===== src/rtl/fnd_scan_ctrl_if.sv =====
// Bundles the data, control and display signals of the 4-digit FND scan controller.
// Clock and reset stay as plain ports on the module.
interface fnd_scan_ctrl_if;
  logic [13:0] i_value;
  logic        i_load;
  logic        i_blank_lz;
  logic [1:0]  o_digit_sel;
  logic [3:0]  o_bcd;
  logic        o_blank;
  logic        o_busy;
  logic        o_done;
  logic        o_ovf;

  modport master (
    output i_value, i_load, i_blank_lz,
    input  o_digit_sel, o_bcd, o_blank, o_busy, o_done, o_ovf
  );

  modport slave (
    input  i_value, i_load, i_blank_lz,
    output o_digit_sel, o_bcd, o_blank, o_busy, o_done, o_ovf
  );
endinterface


===== src/rtl/fnd_scan_ctrl.sv =====
// Four-digit seven-segment scan controller: converts a saturated 14-bit binary value
// to BCD by serial double-dabble and multiplexes the digits at a CLK_DIV-cycle step.
module fnd_scan_ctrl #(
  parameter int unsigned CLK_DIV = 100000
) (
  input  logic           i_clk,
  input  logic           i_reset_n,
  fnd_scan_ctrl_if.slave bus
);

  localparam int unsigned PW        = $clog2(CLK_DIV);
  localparam logic [PW-1:0] PS_TERM = PW'(CLK_DIV - 1);
  localparam logic [13:0] MAX_VAL   = 14'd9999;
  localparam logic [3:0]  LAST_BIT  = 4'd13;

  typedef enum logic [1:0] {
    ST_IDLE,
    ST_CONV,
    ST_UPDATE
  } state_t;

  state_t        state, state_nxt;
  logic          capture, shift, commit;

  logic [13:0]   bin_q;
  logic [15:0]   bcd_q;
  logic [3:0]    bit_cnt;
  logic          ovf_cap;
  logic [29:0]   dd_word;

  logic [PW-1:0] presc;
  logic [1:0]    sel, sel_nxt;
  logic [3:0]    disp     [4];
  logic [3:0]    disp_nxt [4];
  logic [3:0]    zero_from;
  logic          blank_nxt;
  logic [3:0]    bcd_nxt;
  logic          ovf_q, done_q, blank_q;
  logic [3:0]    bcd_out_q;

  // Add-3 correction applied to every BCD nibble before each shift.
  function automatic logic [15:0] dd_adjust(input logic [15:0] b);
    logic [15:0] r;
    r = b;
    for (int i = 0; i < 4; i++) begin
      if (b[4*i +: 4] >= 4'd5) r[4*i +: 4] = b[4*i +: 4] + 4'd3;
    end
    return r;
  endfunction

  // ---------------------------------------------------------------- FSM
  always_ff @(posedge i_clk or negedge i_reset_n) begin
    // NOTE: state elements use non-blocking assignments so every flop samples pre-edge values.
    if (!i_reset_n) state <= ST_IDLE;
    else            state <= state_nxt;
  end

  always_comb begin
    // NOTE: every output of this block gets a default first, so no path can infer a latch.
    state_nxt = state;
    capture   = 1'b0;
    shift     = 1'b0;
    commit    = 1'b0;
    case (state)
      ST_IDLE: begin
        if (bus.i_load) begin
          capture   = 1'b1;
          state_nxt = ST_CONV;
        end
      end
      ST_CONV: begin
        shift = 1'b1;
        if (bit_cnt == LAST_BIT) state_nxt = ST_UPDATE;
      end
      ST_UPDATE: begin
        commit    = 1'b1;
        state_nxt = ST_IDLE;
      end
      default: state_nxt = ST_IDLE;
    endcase
  end

  // ---------------------------------------------------------- converter
  assign dd_word = {dd_adjust(bcd_q), bin_q};

  always_ff @(posedge i_clk or negedge i_reset_n) begin
    if (!i_reset_n) begin
      bin_q   <= '0;
      bcd_q   <= '0;
      bit_cnt <= '0;
      ovf_cap <= 1'b0;
    end else if (capture) begin
      bin_q   <= (bus.i_value > MAX_VAL) ? MAX_VAL : bus.i_value;
      ovf_cap <= (bus.i_value > MAX_VAL);
      bcd_q   <= '0;
      bit_cnt <= '0;
    end else if (shift) begin
      {bcd_q, bin_q} <= {dd_word[28:0], 1'b0};
      bit_cnt        <= bit_cnt + 4'd1;
    end
  end

  // ------------------------------------------------- display next state
  // Output digit is computed from next-cycle select and display values so that
  // the registered bcd/blank always match the registered digit select.
  assign sel_nxt = (presc == PS_TERM) ? sel + 2'd1 : sel;

  always_comb begin
    for (int k = 0; k < 4; k++) begin
      disp_nxt[k] = commit ? bcd_q[4*k +: 4] : disp[k];
    end
  end

  always_comb begin
    zero_from[3] = (disp_nxt[3] == 4'd0);
    zero_from[2] = zero_from[3] && (disp_nxt[2] == 4'd0);
    zero_from[1] = zero_from[2] && (disp_nxt[1] == 4'd0);
    zero_from[0] = zero_from[1] && (disp_nxt[0] == 4'd0);
  end

  assign blank_nxt = bus.i_blank_lz && (sel_nxt != 2'd0) && zero_from[sel_nxt];
  assign bcd_nxt   = blank_nxt ? 4'h0 : disp_nxt[sel_nxt];

  // ------------------------------------------------- scan and display
  always_ff @(posedge i_clk or negedge i_reset_n) begin
    if (!i_reset_n) begin
      presc     <= '0;
      sel       <= 2'd0;
      bcd_out_q <= 4'h0;
      blank_q   <= 1'b0;
      ovf_q     <= 1'b0;
      done_q    <= 1'b0;
      // NOTE: the display array is reset explicitly; a post-reset display of 0000 depends on it.
      for (int k = 0; k < 4; k++) disp[k] <= 4'd0;
    end else begin
      presc     <= (presc == PS_TERM) ? '0 : presc + PW'(1);
      sel       <= sel_nxt;
      bcd_out_q <= bcd_nxt;
      blank_q   <= blank_nxt;
      done_q    <= commit;
      if (commit) ovf_q <= ovf_cap;
      for (int k = 0; k < 4; k++) disp[k] <= disp_nxt[k];
    end
  end

  assign bus.o_digit_sel = sel;
  assign bus.o_bcd       = bcd_out_q;
  assign bus.o_blank     = blank_q;
  assign bus.o_busy      = (state != ST_IDLE);
  assign bus.o_done      = done_q;
  assign bus.o_ovf       = ovf_q;

endmodule

===== src/flat_wrapper.sv =====
// flat-port wrapper written by rule: the top's interface ports become plain ports
module fnd_scan_ctrl_flat 
#(
  parameter int unsigned CLK_DIV = 100000
)
  (i_clk, i_reset_n, bus_i_value, bus_i_load, bus_i_blank_lz, bus_o_digit_sel, bus_o_bcd, bus_o_blank, bus_o_busy, bus_o_done, bus_o_ovf);
  fnd_scan_ctrl_if bus_i ();
  input  logic i_clk;
  input  logic i_reset_n;
  input wire logic [$bits(bus_i.i_value)-1:0] bus_i_value;
  input wire logic [$bits(bus_i.i_load)-1:0] bus_i_load;
  input wire logic [$bits(bus_i.i_blank_lz)-1:0] bus_i_blank_lz;
  output wire logic [$bits(bus_i.o_digit_sel)-1:0] bus_o_digit_sel;
  output wire logic [$bits(bus_i.o_bcd)-1:0] bus_o_bcd;
  output wire logic [$bits(bus_i.o_blank)-1:0] bus_o_blank;
  output wire logic [$bits(bus_i.o_busy)-1:0] bus_o_busy;
  output wire logic [$bits(bus_i.o_done)-1:0] bus_o_done;
  output wire logic [$bits(bus_i.o_ovf)-1:0] bus_o_ovf;
  assign bus_i.i_value = bus_i_value;
  assign bus_i.i_load = bus_i_load;
  assign bus_i.i_blank_lz = bus_i_blank_lz;
  assign bus_o_digit_sel = bus_i.o_digit_sel;
  assign bus_o_bcd = bus_i.o_bcd;
  assign bus_o_blank = bus_i.o_blank;
  assign bus_o_busy = bus_i.o_busy;
  assign bus_o_done = bus_i.o_done;
  assign bus_o_ovf = bus_i.o_ovf;
  fnd_scan_ctrl #(.CLK_DIV(CLK_DIV)) u_core (.i_clk(i_clk), .i_reset_n(i_reset_n), .bus(bus_i));
endmodule

===== config.mk =====
export PLATFORM = ihp-sg13g2
export DESIGN_NAME = fnd_scan_ctrl_flat
export DESIGN_NICKNAME = d
export VERILOG_FILES = /design/src/rtl/fnd_scan_ctrl_if.sv /design/src/rtl/fnd_scan_ctrl.sv /design/src/flat_wrapper.sv
export SDC_FILE = /design/constraint.sdc
export NUM_CORES = 1
export LEC_CHECK = 0
export BUFFER_PORTS_ARGS = -buffer_cell sg13g2_buf_2
export CAP_MARGIN = 20
export CORE_AREA = 18 18 133 136
export CTS_CLUSTER_DIAMETER = 50
export DETAILED_ROUTE_END_ITERATION = 10
export DIE_AREA = 0 0 151 154
export PLACE_DENSITY_LB_ADDON = 0.15
export SYNTH_ARGS = -nofsm -noshare
export SYNTH_HDL_FRONTEND = slang
export SYNTH_SLANG_ARGS = --single-unit

===== constraint.sdc =====
create_clock -name i_clk -period 1.2 [get_ports i_clk]
set_input_delay 0.06 -clock i_clk [delete_from_list [all_inputs] [get_ports i_clk]]
set_output_delay 0.06 -clock i_clk [all_outputs]
set_load 0.02 [all_outputs]

Yosys cells after proc, flatten, opt, wreduce, memory -nomap -nowiden
Index checks and enable logic that the tools add are counted.
- reduce and logical (&&, ||, !) cells: 14
- bitwise logic cells: 1
- multiplexer cells: 30
- magnitude comparators: 7
- equal/unequal tests: 6
- add/subtract/negate cells: 7
- operators with widths (kind ; count):
    two-way mux 4 bit ; 12
    two-way mux 14 bit ; 3
    two-way mux 16 bit ; 2
    adder 17 x 1 -> 17 bit, second input constant ; 1
    equality test 17 bit, second input constant ; 1
    two-way mux 17 bit ; 1
    >= comparator 4 x 3 -> 1 bit, second input constant ; 4
    logical NOT 4 bit ; 4
    greater-than comparator 14 bit, second input constant ; 1
    adder 4 x 2 -> 4 bit, second input constant ; 3
    binary-select mux 4 bit (select 2 bit) ; 1
    two-way mux 2 bit ; 3
    nonzero test 2 bit ; 3
    logical AND 1 bit ; 5
    two-way mux 1 bit ; 5
    adder 4 x 1 -> 4 bit, second input constant ; 1
    equality test 4 bit, second input constant ; 1
    one-hot mux 2 bit (2 select lines) ; 1
    adder 3 x 2 -> 3 bit, second input constant ; 1
    >= comparator 3 bit, second input constant ; 1
    less-than comparator 2 x 3 -> 1 bit, second input constant ; 1
    two-way mux 3 bit ; 1
    inverter 2 -> 3 bit ; 1
    adder 2 x 1 -> 2 bit, second input constant ; 1
    7 further kinds ; 7
- logic and storage cells: 80
- register bits after elaboration: 79
- output and inout port bits: 10
- bits of input ports: 18

Logic depth before layout (Yosys ltp)
Gate-level depths: netlist of the first run.
- depth in word-level cells: 11
- gate-level depth with buffers: 8
- gate-level depth less buffers: 7

Worst setup path before layout of the first run
OpenSTA, ideal clock, no wires.
- path kind: register -> register
- start: reg u_core.presc[1]
- end: reg u_core.bcd_out_q[3] (netlist: u_core.bus.o_bcd[3])
- slack: -0.082 ns
- arrival: 1.158 ns
- period minus slack after synthesis: 1.282 ns
- cell stages (with the launch flop): 7
- path buffers: 0
- data required time: 1.077 ns
- library setup time: 0.123 ns
- cell sequence: dfrbpq_1 -> and4_1 -> nand2_2 -> nor4_2 -> xnor2_1 -> mux2_1 -> a21oi_1
- longest elaborated chain between the ends: 7
- elaborated cells between the ends (all ways): 12
- those cells by class: eq/ne: 1; mux: 7; bitwise: 1; reduce/logical: 3
- ends and longest elaborated chain (what ; RTL line ; source):
    start, declared ; fnd_scan_ctrl.sv:31 ; logic [PW-1:0] presc;
    start signal, assigned ; fnd_scan_ctrl.sv:136 ; presc <= (presc == PS_TERM) ? '0 : presc + PW'(1);
    equality test 17 bit * ; fnd_scan_ctrl.sv:106 ; assign sel_nxt = (presc == PS_TERM) ? sel + 2'd1 : sel;
    two-way mux 2 bit * ; fnd_scan_ctrl.sv:106 ;
    inverter 2 -> 3 bit (not written as such) ; fnd_scan_ctrl.sv:122 ; assign bcd_nxt = blank_nxt ? 4'h0 : disp_nxt[sel_nxt];
    binary-select mux 4 bit (select 2 bit) ; fnd_scan_ctrl.sv:122 ;
    two-way mux 4 bit (not written as such) (2 in series) ; fnd_scan_ctrl.sv:122 ;
    two-way mux 4 bit * ; fnd_scan_ctrl.sv:122 ;
    net u_core.bcd_nxt[3] ; fnd_scan_ctrl.sv:37 ; logic [3:0] bcd_nxt;
    end signal, assigned ; fnd_scan_ctrl.sv:138 ; bcd_out_q <= bcd_nxt;
    end, declared ; fnd_scan_ctrl.sv:39 ; logic [3:0] bcd_out_q;
Mark *: on every way through the listed nets, which the timed path passes. The rest lies on a longest branch. The select of a mux whose other input is x is not followed.
A chain may end at the register's enable or synchronous reset.

Worst setup path in the final report of the first run
- start: reg u_core.presc[10]
- end: reg u_core.bcd_out_q[3] (netlist: u_core.bus.o_bcd[3])
The elaborated chain is that of the path after synthesis.

==> reports/qor_table.md, run 1 <==
| Step | Quantity | Value |
|:---|:---|:---|
| run status | Violated checks | fanout limit, setup timing |
| run status | Result of the run | finished, violations left |
| synthesis | Warnings from Yosys | 1 |
| synthesis | Gate count of the mapped netlist | 382 |
| synthesis | Mux share of post-synthesis cell area | 6.69% |
| power | Pleak | 330 nW |
| placement | Placer congestion estimate | 0.455 |
| placement | Number of port buffers | 27 |
| floorplan | N_taps | 0 |
| sta | Max Slew Vio Count | 0 |
| floorplan | Total core area | 0.0130 mm² |
| layout | Antenna cell count | 0 |
| grt | First-pass GRT wire length | 20.0 mm |
| route | Routed via count | 3,260 |
| clock network | Num CTS Buffers | 17 |
| synthesis | Main synth FF type | sg13g2_dfrbpq_1 |
| worst setup path | CP endpoint kind | flop |
| clock network | Clock net sink count | 79 |
| sta | Max-slew headroom | 90.5% |
| route | Wire length per cell after detailed routing | 22.3 µm |
| floorplan | Die area | 0.0233 mm² |
| floorplan | Width of the die | 151 µm |
| synthesis | Post-synth cell types | 30 |
| clock network | Clock Tree Root | sg13g2_buf_4 |
| worst setup path | Biggest cell delay along the critical path | 0.20 ns |
| synthesis | Share of synthesized cell area in and, or, nand and nor gates | 16.8% |
| sta | Setup WS post-layout | -0.118 ns |
| synthesis | Synth top area share | 56.2% |
| worst setup path | Register-to-Register Setup Slack | -0.12 ns |
| synthesis | Synthesized area per cell | 18.0 µm² |
| grt | Number of antenna violations at the first check in global routing | 0 |
| synthesis | Area fraction in compound gates after synthesis | 11.4% |
| route | Detailed-routing iteration count for the pre-antenna-repair pass | 4 |
| sta | Setup clock skew after layout | 0.00620 ns |
| route | DR iter-0 viols | 156 |
| synthesis | Sequential fraction of the synthesis area | 56.2% |
| layout | Area Growth Syn to Fin | 26.8% |
| worst setup path | Required @ worst endpoint | 1.41 ns |
| synthesis | Top post-synthesis cells by area | sg13g2_dfrbpq_1 56%, sg13g2_nor2_1 5.6%, sg13g2_o21ai_1 5.1% |
| sta | Maximum clock frequency | 0.759 GHz |
| clock network | CTS tree | built |
| route | Routed Wire Length | 12.3 mm |
| grt | Number of global-route vias before repair | 3,255 |
| worst setup path | Category of the most critical setup path | flop to flop |
| sta | Pins over their fanout limit | 1 |
| route | Via count normalized by instance count | 5.92 |
| layout | Number of nets in the final layout | 556 |
| layout | Layout Utilization | 67.1% |
| power | Pwr Density | 1040 mW/mm² |
| worst setup path | Ordered list of cells on the worst path | and2_1, nand4_1, nor4_2, xnor2_1, buf_2, mux2_1, a21oi_2 |
| floorplan | Number of I/O pins | 28 |
| layout | Commonest non-fill, non-tap cell in the layout | sg13g2_buf_1 |
| grt | Residual overflow from global routing | 0 |
| sta | Unrepaired setup endpoints after global routing | yes |
| route | Metal2 WL | 7.10 mm |
| synthesis | Synthesized area | 0.00689 mm² |
| synthesis | Post-synthesis register bit count | 79 |
| sta | Endpoints failing setup | 11 |
| synthesis | Dominant combinational cell family by area after synthesis | simple AND/OR/NAND/NOR gates |
| synthesis | Number of nets produced by synthesis | 400 |
| placement | Cell Area, Placed | 0.00772 mm² |
| sta | Share of the clock period used by the worst path after layout | 110% |
| layout | Reg area | 0.00388 mm² |
| placement | Place WS | -0.164 ns |
| layout | Post-route cell area | 0.00873 mm² |
| placement | HPWL reported at the end of detailed placement | 8.91 mm |
| clock network | # H-tree levels | 4 |
| layout | Total area of multi-input combinational cells | 0.00276 mm² |
| layout | # fillers | 615 |
| synthesis | Most area-hungry cell type in the Yosys netlist | sg13g2_dfrbpq_1 |
| grt | Pin count of the biggest net entering global routing | 17 |
| route | Length of routed Metal3 wiring | 4.84 mm |
| sta | Actual transition at the worst max-transition pin | 0.239 ns |
| route | Metal4 WL | 336 µm |
| clock network | Clock latency on the worst-skew pair | 0.33 ns |
| sta | Final critical delay including setup and external delays | 1.32 ns |
| worst setup path | Critical Path Source Type | flop |
| floorplan | Vertical die dimension | 154 µm |
| grt | Tot GR Track Use | 7.37% |
| layout | Share of post-route cells with drive strength above 1 | 16.3% |
| floorplan | Std cell rows | 30 |
| power | VDD IR max | 17,900 µV |
| sta | Number of hold-slack violations in the final timing report | 0 |
| worst setup path | CP arrival | 1.52 ns |
| clock network | Maximum clock path buffer count | 2 |
| floorplan | Initial standard-cell utilization of the core | 52.9% |
| worst hold path | Path class of the lowest-slack min-delay path | input pin to flop |
| job | Number of max-cap violations | 0 |
| route | Detail Route Antenna Nets | 0 |
| synthesis | Xor/xnor cell area share of the yosys netlist | 4.22% |
| worst setup path | Crit-path slowest cell | sg13g2_nand4_1 |
| layout | Top library cells by usage in the layout, fill and taps aside | 101 x sg13g2_buf_1, 76 x sg13g2_dfrbpq_1, 51 x sg13g2_nor2_1, 47 x sg13g2_buf_2, 39 x sg13g2_o21ai_1 |
| worst setup path | Critical path fanouts, max | 5 |
| clock network | Clock-pin slew reported for the worst setup and hold paths after clock tree synthesis | 0.03 ns |
| route | DRC viols | 0 |
cell families after synthesis:
| group | after synthesis |
|---|---|
| XOR/XNOR | 20 |
| AND/OR/NAND/NOR | 134 |
| flip-flops | 79 |
| buffers and inverters | 49 |
| AO/OA/AOI/OAI | 79 |
| multiplexers | 21 |
state kept, by name, summed over array words and instances (netlist names):
name / count
u_core.bcd_q: 16
u_core.bin_q: 14
u_core.bit_cnt: 4
u_core.bus.o_bcd: 4
u_core.bus.o_blank: 1
u_core.bus.o_digit_sel: 2
u_core.bus.o_done: 1
u_core.bus.o_ovf: 1
u_core.disp: 16
u_core.ovf_cap: 1
u_core.presc: 17
u_core.state: 2
cell usage after synthesis, types with 2 or more instances:
| master | number |
|---|---|
| sg13g2_mux4_1 | 4 |
| sg13g2_nand2_1 | 18 |
| sg13g2_nor2_1 | 53 |
| sg13g2_or2_1 | 2 |
| sg13g2_nand3_1 | 17 |
| sg13g2_xnor2_1 | 8 |
| sg13g2_mux2_1 | 17 |
| sg13g2_and2_1 | 6 |
| sg13g2_nor4_1 | 6 |
| sg13g2_nor3_2 | 2 |
| sg13g2_nand4_1 | 7 |
| sg13g2_nor2b_1 | 3 |
| sg13g2_dfrbpq_1 | 79 |
| sg13g2_nand3b_1 | 2 |
| sg13g2_o21ai_1 | 39 |
| sg13g2_nor3_1 | 7 |
| sg13g2_a21o_1 | 11 |
| sg13g2_a22oi_1 | 13 |
| sg13g2_inv_1 | 31 |
| sg13g2_xor2_1 | 12 |
| sg13g2_buf_1 | 16 |
| sg13g2_a21oi_1 | 15 |
| sg13g2_nand2b_1 | 7 |
layout make-up:
type,instances,area share (%)
clock buffers,31,5.65
clock inverters,1,0.0624
inverters,31,1.97
multi-input cells,254,31.6
flip-flops and latches,79,44.4
repair buffers,155,16.3
repair_timing:
item | CTS | global route
hold buffers | 15 | 0
pin swaps | 10 | 16
setup buffers | 6 | 18
endpoints found under the setup margin | 11 | 13
endpoints found under the hold margin | 15 | 0
gates resized for setup | 5 | 17
worst max-delay path, delay by kind of cell, from the launching register on:
| family | cells | cell delay, ns |
|---|---|---|
| AOI/OAI and AO/OA | 1 | 0.06 |
| muxes | 1 | 0.19 |
| xor gates and xnor gates | 1 | 0.13 |
| and+or+nand+nor | 3 | 0.49 |
| buffers and inverters | 1 | 0.13 |
| DFF | 1 | 0.19 |
final timing paths:
check                                        from                   to  cells after the start
worst min register to register  u_core.bit_cnt[3]    u_core.bit_cnt[3]                      1
worst max-delay path             u_core.presc[10]  u_core.bus.o_bcd[3]                      7
worst min-delay path                   bus_i_load    u_core.bit_cnt[2]                      3
max in group asynchronous               i_reset_n      u_core.bcd_q[4]                      3
min in group asynchronous               i_reset_n     u_core.presc[14]                      2
worst max register to register   u_core.presc[10]  u_core.bus.o_bcd[3]                      7
routing by layer:
| layer | up-vias | GRT usage [%] | part of all wire (%) |
|---|---|---|---|
| Metal4 | 0 | 0.115 | 2.7 |
| Metal3 | 67 | 10.7 | 39 |
| Metal2 | 1486 | 19.5 | 58 |
| Metal1 | 1707 | - | - |
| Metal5 | - | 0 | 0 |
power by group:
part | internal (W) | total [W] | switching [W]
Combinational | 0.00105 | 0.00229 | 0.00124
Clock | 0.00114 | 0.00184 | 0.000704
Sequential | 0.00468 | 0.00498 | 0.000303
stage by stage:
step / std cells / setup TNS (ns) / power (W) / hold slack (ns)
final: 551 / -0.713 / 0.00911 / 0.0202
after global routing: 551 / -1.59 / 0.00960 / 0.0118
after CTS: 534 / -0.316 / 0.00910 / 0.0111
after detailed placement: 481 / -0.940 / 0.00720 / 0.266
after global placement: 481 / -0.645 / 0.00713 / 0.268
after floorplan: 382 / -0.316 / 0.00638 / 0.157
No activity file was read; power rests on OpenSTA's default activity.
==> run 2, diff against run 1 <==
--- a/config.mk
+++ b/config.mk
@@ -12,6 +12,7 @@
 export DETAILED_ROUTE_END_ITERATION = 10
 export DIE_AREA = 0 0 151 154
 export PLACE_DENSITY_LB_ADDON = 0.15
+export RECOVER_POWER = 25
 export SYNTH_ARGS = -nofsm -noshare
 export SYNTH_HDL_FRONTEND = slang
 export SYNTH_SLANG_ARGS = --single-unit
==> run 2 against run 1 <==
The flow still finishes with violations (fanout limit, setup timing). Worst hold slack got worse by 0.0026 ns. Final area about the same. Sequential share of layout area about the same. Fmax decreased by 0.17%. Critical path depth unchanged. Combinational power about the same. Non-clock buffer count unchanged. Setup slack got worse by 0.0022 ns. Final cell count unchanged. Core utilization decreased by 0.056 points. Critical path type unchanged. Critical endpoint unchanged.
==> reports/qor_table.md, run 2 (synthesis gave the netlist of run 1 again) <==
| Step | Quantity | Value |
|:---|:---|:---|
| grt | Residual overflow from global routing | 0 |
| sta | Max Slew Vio Count | 0 |
| sta | Share of the clock period used by the worst path after layout | 110% |
| worst setup path | Depth of the worst register-to-register path | 7 |
| floorplan | Width of the die | 151 µm |
| placement | Place WS | -0.164 ns |
| power | Pwr Density | 1040 mW/mm² |
| grt | Pin count of the biggest net entering global routing | 17 |
| worst setup path | Required @ worst endpoint | 1.41 ns |
| layout | Biggest regs | u_core.presc x17, u_core.bcd_q x16, u_core.disp x16 |
| sta | Setup clock skew after layout | 0.00642 ns |
| placement | Number of port buffers | 27 |
| sta | Unrepaired setup endpoints after global routing | yes |
| worst setup path | Ordered list of cells on the worst path | and2_1, nand4_1, nor4_2, xnor2_1, buf_2, mux2_1, a21oi_2 |
| power | Post-layout total power | 0.00911 W |
| route | Detailed-routing iteration count for the pre-antenna-repair pass | 4 |
| worst setup path | CP arrival | 1.53 ns |
| placement | Placer congestion estimate | 0.455 |
| clock network | Clock net sink count | 79 |
| worst setup path | CP endpoint kind | flop |
| worst hold path | Worst hold path depth | 3 |
| clock network | # H-tree levels | 4 |
| route | Routed Wire Length | 12.3 mm |
| grt | Number of global-route vias before repair | 3,255 |
| placement | Cell Area, Placed | 0.00772 mm² |
| power | Pleak | 330 nW |
| route | Detail Route Antenna Nets | 0 |
| layout | Post-route cell area | 0.00872 mm² |
| route | Via count normalized by instance count | 5.90 |
| worst setup path | Delay-heaviest family, CP | simple AND/OR/NAND/NOR gates |
| sta | WHS | 0.0176 ns |
| clock network | Maximum clock path buffer count | 2 |
| worst setup path | Critical path fanouts, max | 5 |
| worst setup path | Critical Path Source Type | flop |
| layout | Area Growth Syn to Fin | 26.7% |
| worst hold path | Path class of the lowest-slack min-delay path | input pin to flop |
| clock network | Clock-pin slew reported for the worst setup and hold paths after clock tree synthesis | 0.03 ns |
| sta | Endpoints failing setup | 10 |
| layout | Register containing the most flip-flops in the final layout | u_core.presc |
| sta | Max-slew headroom | 90.5% |
| layout | Commonest non-fill, non-tap cell in the layout | sg13g2_buf_1 |
| route | Routed via count | 3,253 |
| sta | Final critical delay including setup and external delays | 1.32 ns |
| worst setup path | Crit-path slowest cell | sg13g2_nand4_1 |
| sta | Total negative setup slack | -0.693 ns |
| sta | Pins over their fanout limit | 1 |
| grt | Number of antenna violations at the first check in global routing | 0 |
| route | DR iter-0 viols | 176 |
| clock network | CTS tree | built |
| power | VDD IR max | 17,900 µV |
| worst setup path | Category of the most critical setup path | flop to flop |
| clock network | Clock latency on the worst-skew pair | 0.33 ns |
| sta | Number of hold-slack violations in the final timing report | 0 |
| floorplan | Vertical die dimension | 154 µm |
| floorplan | N_taps | 0 |
| layout | Flip-flop count of the largest register after layout | 17 |
| run status | Violated checks | fanout limit, setup timing |
| grt | Tot GR Track Use | 7.37% |
| floorplan | Total core area | 0.0130 mm² |
| sta | Maximum clock frequency | 0.757 GHz |
| layout | Top library cells by usage in the layout, fill and taps aside | 105 x sg13g2_buf_1, 76 x sg13g2_dfrbpq_1, 51 x sg13g2_nor2_1, 43 x sg13g2_buf_2, 39 x sg13g2_o21ai_1 |
| route | DRC viols | 0 |
| floorplan | Initial standard-cell utilization of the core | 52.9% |
| floorplan | Std cell rows | 30 |
| worst setup path | Biggest cell delay along the critical path | 0.20 ns |
| layout | Antenna cell count | 0 |
| run status | Result of the run | finished, violations left |
| placement | HPWL reported at the end of detailed placement | 8.91 mm |
| route | Wire length per cell after detailed routing | 22.3 µm |
| sta | Actual transition at the worst max-transition pin | 0.239 ns |
| clock network | Num CTS Buffers | 17 |
| floorplan | Die area | 0.0233 mm² |
| layout | # fillers | 615 |
| grt | First-pass GRT wire length | 20.0 mm |
| worst setup path | Buf+Inv Stages, Crit Path | 1 |
| floorplan | Number of I/O pins | 28 |
| worst setup path | Worst path depth | 7 |
| clock network | Clock Tree Root | sg13g2_buf_4 |
| layout | Number of nets in the final layout | 556 |
| layout | Share of post-route cells with drive strength above 1 | 15.6% |
| job | Number of max-cap violations | 0 |
| sta | Setup WS post-layout | -0.120 ns |
-- run 2: final cells by class --
type | count | area (µm²) | area share [%]
multi-input combinational | 254 | 2760 | 31.6
sequential | 79 | 3880 | 44.4
clock inverter | 1 | 5.44 | 0.0624
timing repair buffer | 155 | 1420 | 16.3
inverter | 31 | 172 | 1.98
clock buffer | 31 | 494 | 5.66
-- run 2: repair_timing --
action	in CTS	in global routing
endpoints found under the hold margin	15	0
gates cloned	0	0
gates resized for setup	5	17
setup buffers	6	18
setup endpoints to repair	11	13
hold buffers	15	0
pin swaps	10	16
-- run 2: through the flow --
step / util, % / instances
floorplan: - / 382
global placement: 59.3 / 481
detailed placement: 59.3 / 481
CTS: 65.7 / 534
global route: 67.0 / 551
finish: 67.0 / 551
-- run 2: final timing paths --
check / endpoint / startpoint / slack [ns]
worst max-delay path: u_core.bus.o_bcd[3] / u_core.presc[10] / -0.12
worst min-delay path: u_core.bit_cnt[2] / bus_i_load / 0.02
worst max register to register: u_core.bus.o_bcd[3] / u_core.presc[10] / -0.12
worst min register to register: u_core.presc[16] / u_core.presc[16] / 0.31
max in group asynchronous: u_core.bcd_q[4] / i_reset_n / 0.75
min in group asynchronous: u_core.presc[14] / i_reset_n / 0.14
-- run 2: power by group --
part,internal [W],switching [W]
sequential,0.00468,0.000303
combinational,0.00105,0.00124
clock,0.00114,0.000707
total,0.00686,0.00225
-- run 2: metal layers --
metal | global-route usage (%) | share of wire, % | wire, µm
Metal5 | 0 | 0 | 0
Metal3 | 10.7 | 39 | 4810
Metal4 | 0.115 | 2.6 | 325
Metal2 | 19.5 | 58 | 7130
-- run 2: worst reg2reg max path, stage delays in order, from the launching register on --
cell and delay, ns:
sg13g2_dfrbpq_1 0.19, sg13g2_and2_1 0.10, sg13g2_nand4_1 0.20, sg13g2_nor4_2 0.19, sg13g2_xnor2_1 0.14, sg13g2_buf_2 0.13, sg13g2_mux2_1 0.19, sg13g2_a21oi_2 0.06
==> run 3, diff against run 2 <==
--- a/config.mk
+++ b/config.mk
@@ -11,6 +11,7 @@
 export CTS_CLUSTER_DIAMETER = 50
 export DETAILED_ROUTE_END_ITERATION = 10
 export DIE_AREA = 0 0 151 154
+export HOLD_SLACK_MARGIN = 0.02
 export PLACE_DENSITY_LB_ADDON = 0.15
 export RECOVER_POWER = 25
 export SYNTH_ARGS = -nofsm -noshare
==> run 3 against run 2 <==
The run still ends with fanout limit, setup timing unresolved. Via count up 0.18%. Setup slack better by 0.0022 ns. Count of clock-buffer cells in the layout unchanged. Critical path depth unchanged. First-iteration DRC count down 23%. Final area up 0.19%. Clock skew about the same. Non-clock buffer count up 1. Largest cell class unchanged.
==> reports/qor_table.md, run 3 (synthesis gave the netlist of run 1 again) <==
| Step | Quantity | Value |
|:---|:---|:---|
| layout | Number of nets in the final layout | 557 |
| power | Clock network fraction of design power | 20.2% |
| worst setup path | Category of the most critical setup path | flop to flop |
| layout | Top library cells by usage in the layout, fill and taps aside | 105 x sg13g2_buf_1, 76 x sg13g2_dfrbpq_1, 51 x sg13g2_nor2_1, 43 x sg13g2_buf_2, 39 x sg13g2_o21ai_1 |
| sta | Setup clock skew after layout | 0.00644 ns |
| run status | Violated checks | fanout limit, setup timing |
| route | Detailed-routing iteration count for the pre-antenna-repair pass | 4 |
| sta | Actual transition at the worst max-transition pin | 0.240 ns |
| power | Pleak | 329 nW |
| grt | Residual overflow from global routing | 0 |
| sta | Unrepaired setup endpoints after global routing | yes |
| grt | Pin count of the biggest net entering global routing | 17 |
| sta | WHS | 0.138 ns |
| layout | Flip-flop count of the largest register after layout | 17 |
| route | Routed Wire Length | 12.3 mm |
| layout | Biggest regs | u_core.presc x17, u_core.bcd_q x16, u_core.disp x16 |
| route | Via count normalized by instance count | 5.90 |
| placement | HPWL reported at the end of detailed placement | 8.91 mm |
| floorplan | Initial standard-cell utilization of the core | 52.9% |
| sta | Max Slew Vio Count | 0 |
| layout | Layout Utilization | 67.2% |
| worst setup path | Biggest cell delay along the critical path | 0.20 ns |
| worst hold path | Path class of the lowest-slack min-delay path | input pin to asynchronous set/reset pin |
| sta | Max-slew headroom | 90.4% |
| layout | Register containing the most flip-flops in the final layout | u_core.presc |
| sta | Share of the clock period used by the worst path after layout | 110% |
| layout | Area Growth Syn to Fin | 26.9% |
| worst setup path | CP endpoint kind | flop |
| placement | Placer congestion estimate | 0.455 |
| run status | Result of the run | finished, violations left |
| power | Portion of total power attributed to combinational logic | 25.1% |
| clock network | Clock-pin slew reported for the worst setup and hold paths after clock tree synthesis | 0.03 ns |
| power | Pwr Density | 1040 mW/mm² |
| power | Switching portion of total power | 24.7% |
| clock network | Maximum clock path buffer count | 2 |
| sta | Maximum clock frequency | 0.759 GHz |
| worst setup path | Delay-heaviest family, CP | simple AND/OR/NAND/NOR gates |
| floorplan | Total core area | 0.0130 mm² |
| clock network | Num CTS Buffers | 17 |
| floorplan | N_taps | 0 |
| layout | Commonest non-fill, non-tap cell in the layout | sg13g2_buf_1 |
| sta | Final critical delay including setup and external delays | 1.32 ns |
| floorplan | Std cell rows | 30 |
| worst setup path | CP arrival | 1.52 ns |
| placement | Number of port buffers | 27 |
| grt | Tot GR Track Use | 7.36% |
| grt | First-pass GRT wire length | 20.0 mm |
| power | VDD IR max | 17,900 µV |
| layout | Antenna cell count | 0 |
| route | DR iter-0 viols | 136 |
| route | Metal4 WL | 288 µm |
| layout | Share of post-route cells with drive strength above 1 | 15.6% |
| sta | Setup WS post-layout | -0.118 ns |
| clock network | Clock Tree Root | sg13g2_buf_4 |
| route | Wire length per cell after detailed routing | 22.2 µm |
| floorplan | Vertical die dimension | 154 µm |
| worst setup path | Buf+Inv Stages, Crit Path | 1 |
| grt | Number of antenna violations at the first check in global routing | 0 |
| worst setup path | Required @ worst endpoint | 1.41 ns |
| job | Number of max-cap violations | 0 |
| route | DRC viols | 0 |
| worst setup path | Crit-path slowest cell | sg13g2_nand4_1 |
| clock network | CTS tree | built |
| route | Detail Route Antenna Nets | 0 |
| grt | Number of global-route vias before repair | 3,254 |
| floorplan | Number of I/O pins | 28 |
| power | Flop pwr share | 54.7% |
| route | Routed via count | 3,259 |
| power | Net Sw Power | 0.00225 W |
| clock network | Clock net sink count | 79 |
| floorplan | Die area | 0.0233 mm² |
| worst setup path | Critical path fanouts, max | 5 |
| route | Metal2 WL | 7.15 mm |
| floorplan | Width of the die | 151 µm |
| worst setup path | Ordered list of cells on the worst path | and2_1, nand4_1, nor4_2, xnor2_1, buf_2, mux2_1, a21oi_2 |
| power | Post-layout total power | 0.00911 W |
| route | Length of routed Metal3 wiring | 4.83 mm |
| clock network | Clock latency on the worst-skew pair | 0.33 ns |
| sta | Number of hold-slack violations in the final timing report | 0 |
| layout | # fillers | 614 |
| clock network | # H-tree levels | 4 |
| worst setup path | Critical Path Source Type | flop |
| sta | Pins over their fanout limit | 1 |
| power | Cell internal power dissipation | 0.00686 W |
| sta | Endpoints failing setup | 10 |
run 3: worst paths after layout:
check,start,endpoint,slack (ns),cells after the start
max,u_core.presc[10],u_core.bus.o_bcd[3],-0.12,7
min,i_reset_n,u_core.presc[14],0.14,2
max reg2reg,u_core.presc[10],u_core.bus.o_bcd[3],-0.12,7
min reg2reg,u_core.bin_q[2],u_core.bin_q[2],0.31,2
max in group asynchronous,i_reset_n,u_core.bcd_q[4],0.75,3
min in group i_clk,bus_i_value[0],u_core.bin_q[0],0.30,4
run 3: per-stage QoR:
step           TNS (ns)  cells  worst slack (ns)  instance area [µm²]
2_1_floorplan    -0.316    382           -0.0791                 6890
3_3_place_gp     -0.645    481            -0.129                 7720
3_5_place_dp     -0.940    481            -0.164                 7720
4_1_cts          -0.316    535           -0.0676                 8560
5_1_grt           -1.59    552            -0.202                 8740
6_report         -0.706    552            -0.118                 8740
run 3: layout make-up:
cell class / count / area, µm² / share of cell area [%]
clock inverters: 1 / 5.44 / 0.0623
flip-flops and latches: 79 / 3880 / 44.4
multi-input cells: 254 / 2760 / 31.5
repair buffers: 156 / 1440 / 16.4
clock buffers: 31 / 494 / 5.65
inverters: 31 / 172 / 1.97
run 3: per-layer routing:
layer / part of all wire, % / global-route usage [%]
Metal2: 58 / 19.5
Metal3: 39 / 10.7
Metal4: 2.3 / 0.115
Metal5: 0 / 0
run 3: repair_timing:
action	in CTS	in global routing
setup buffers	6	18
gates cloned	0	0
hold buffers	16	0
gates resized for setup	5	17
pin swaps	10	16
endpoints found under the setup margin	11	13
endpoints found under the hold margin	16	0
run 3: power by group through the flow:
stage	logic (W)	registers (W)	clock network, W
6_report	0.00229	0.00498	0.00184
5_1_grt	0.00258	0.00504	0.00198
4_1_cts	0.00225	0.00498	0.00187
3_5_place_dp	0.00217	0.00502	0
3_3_place_gp	0.00213	0.00500	0
2_1_floorplan	0.00141	0.00497	0
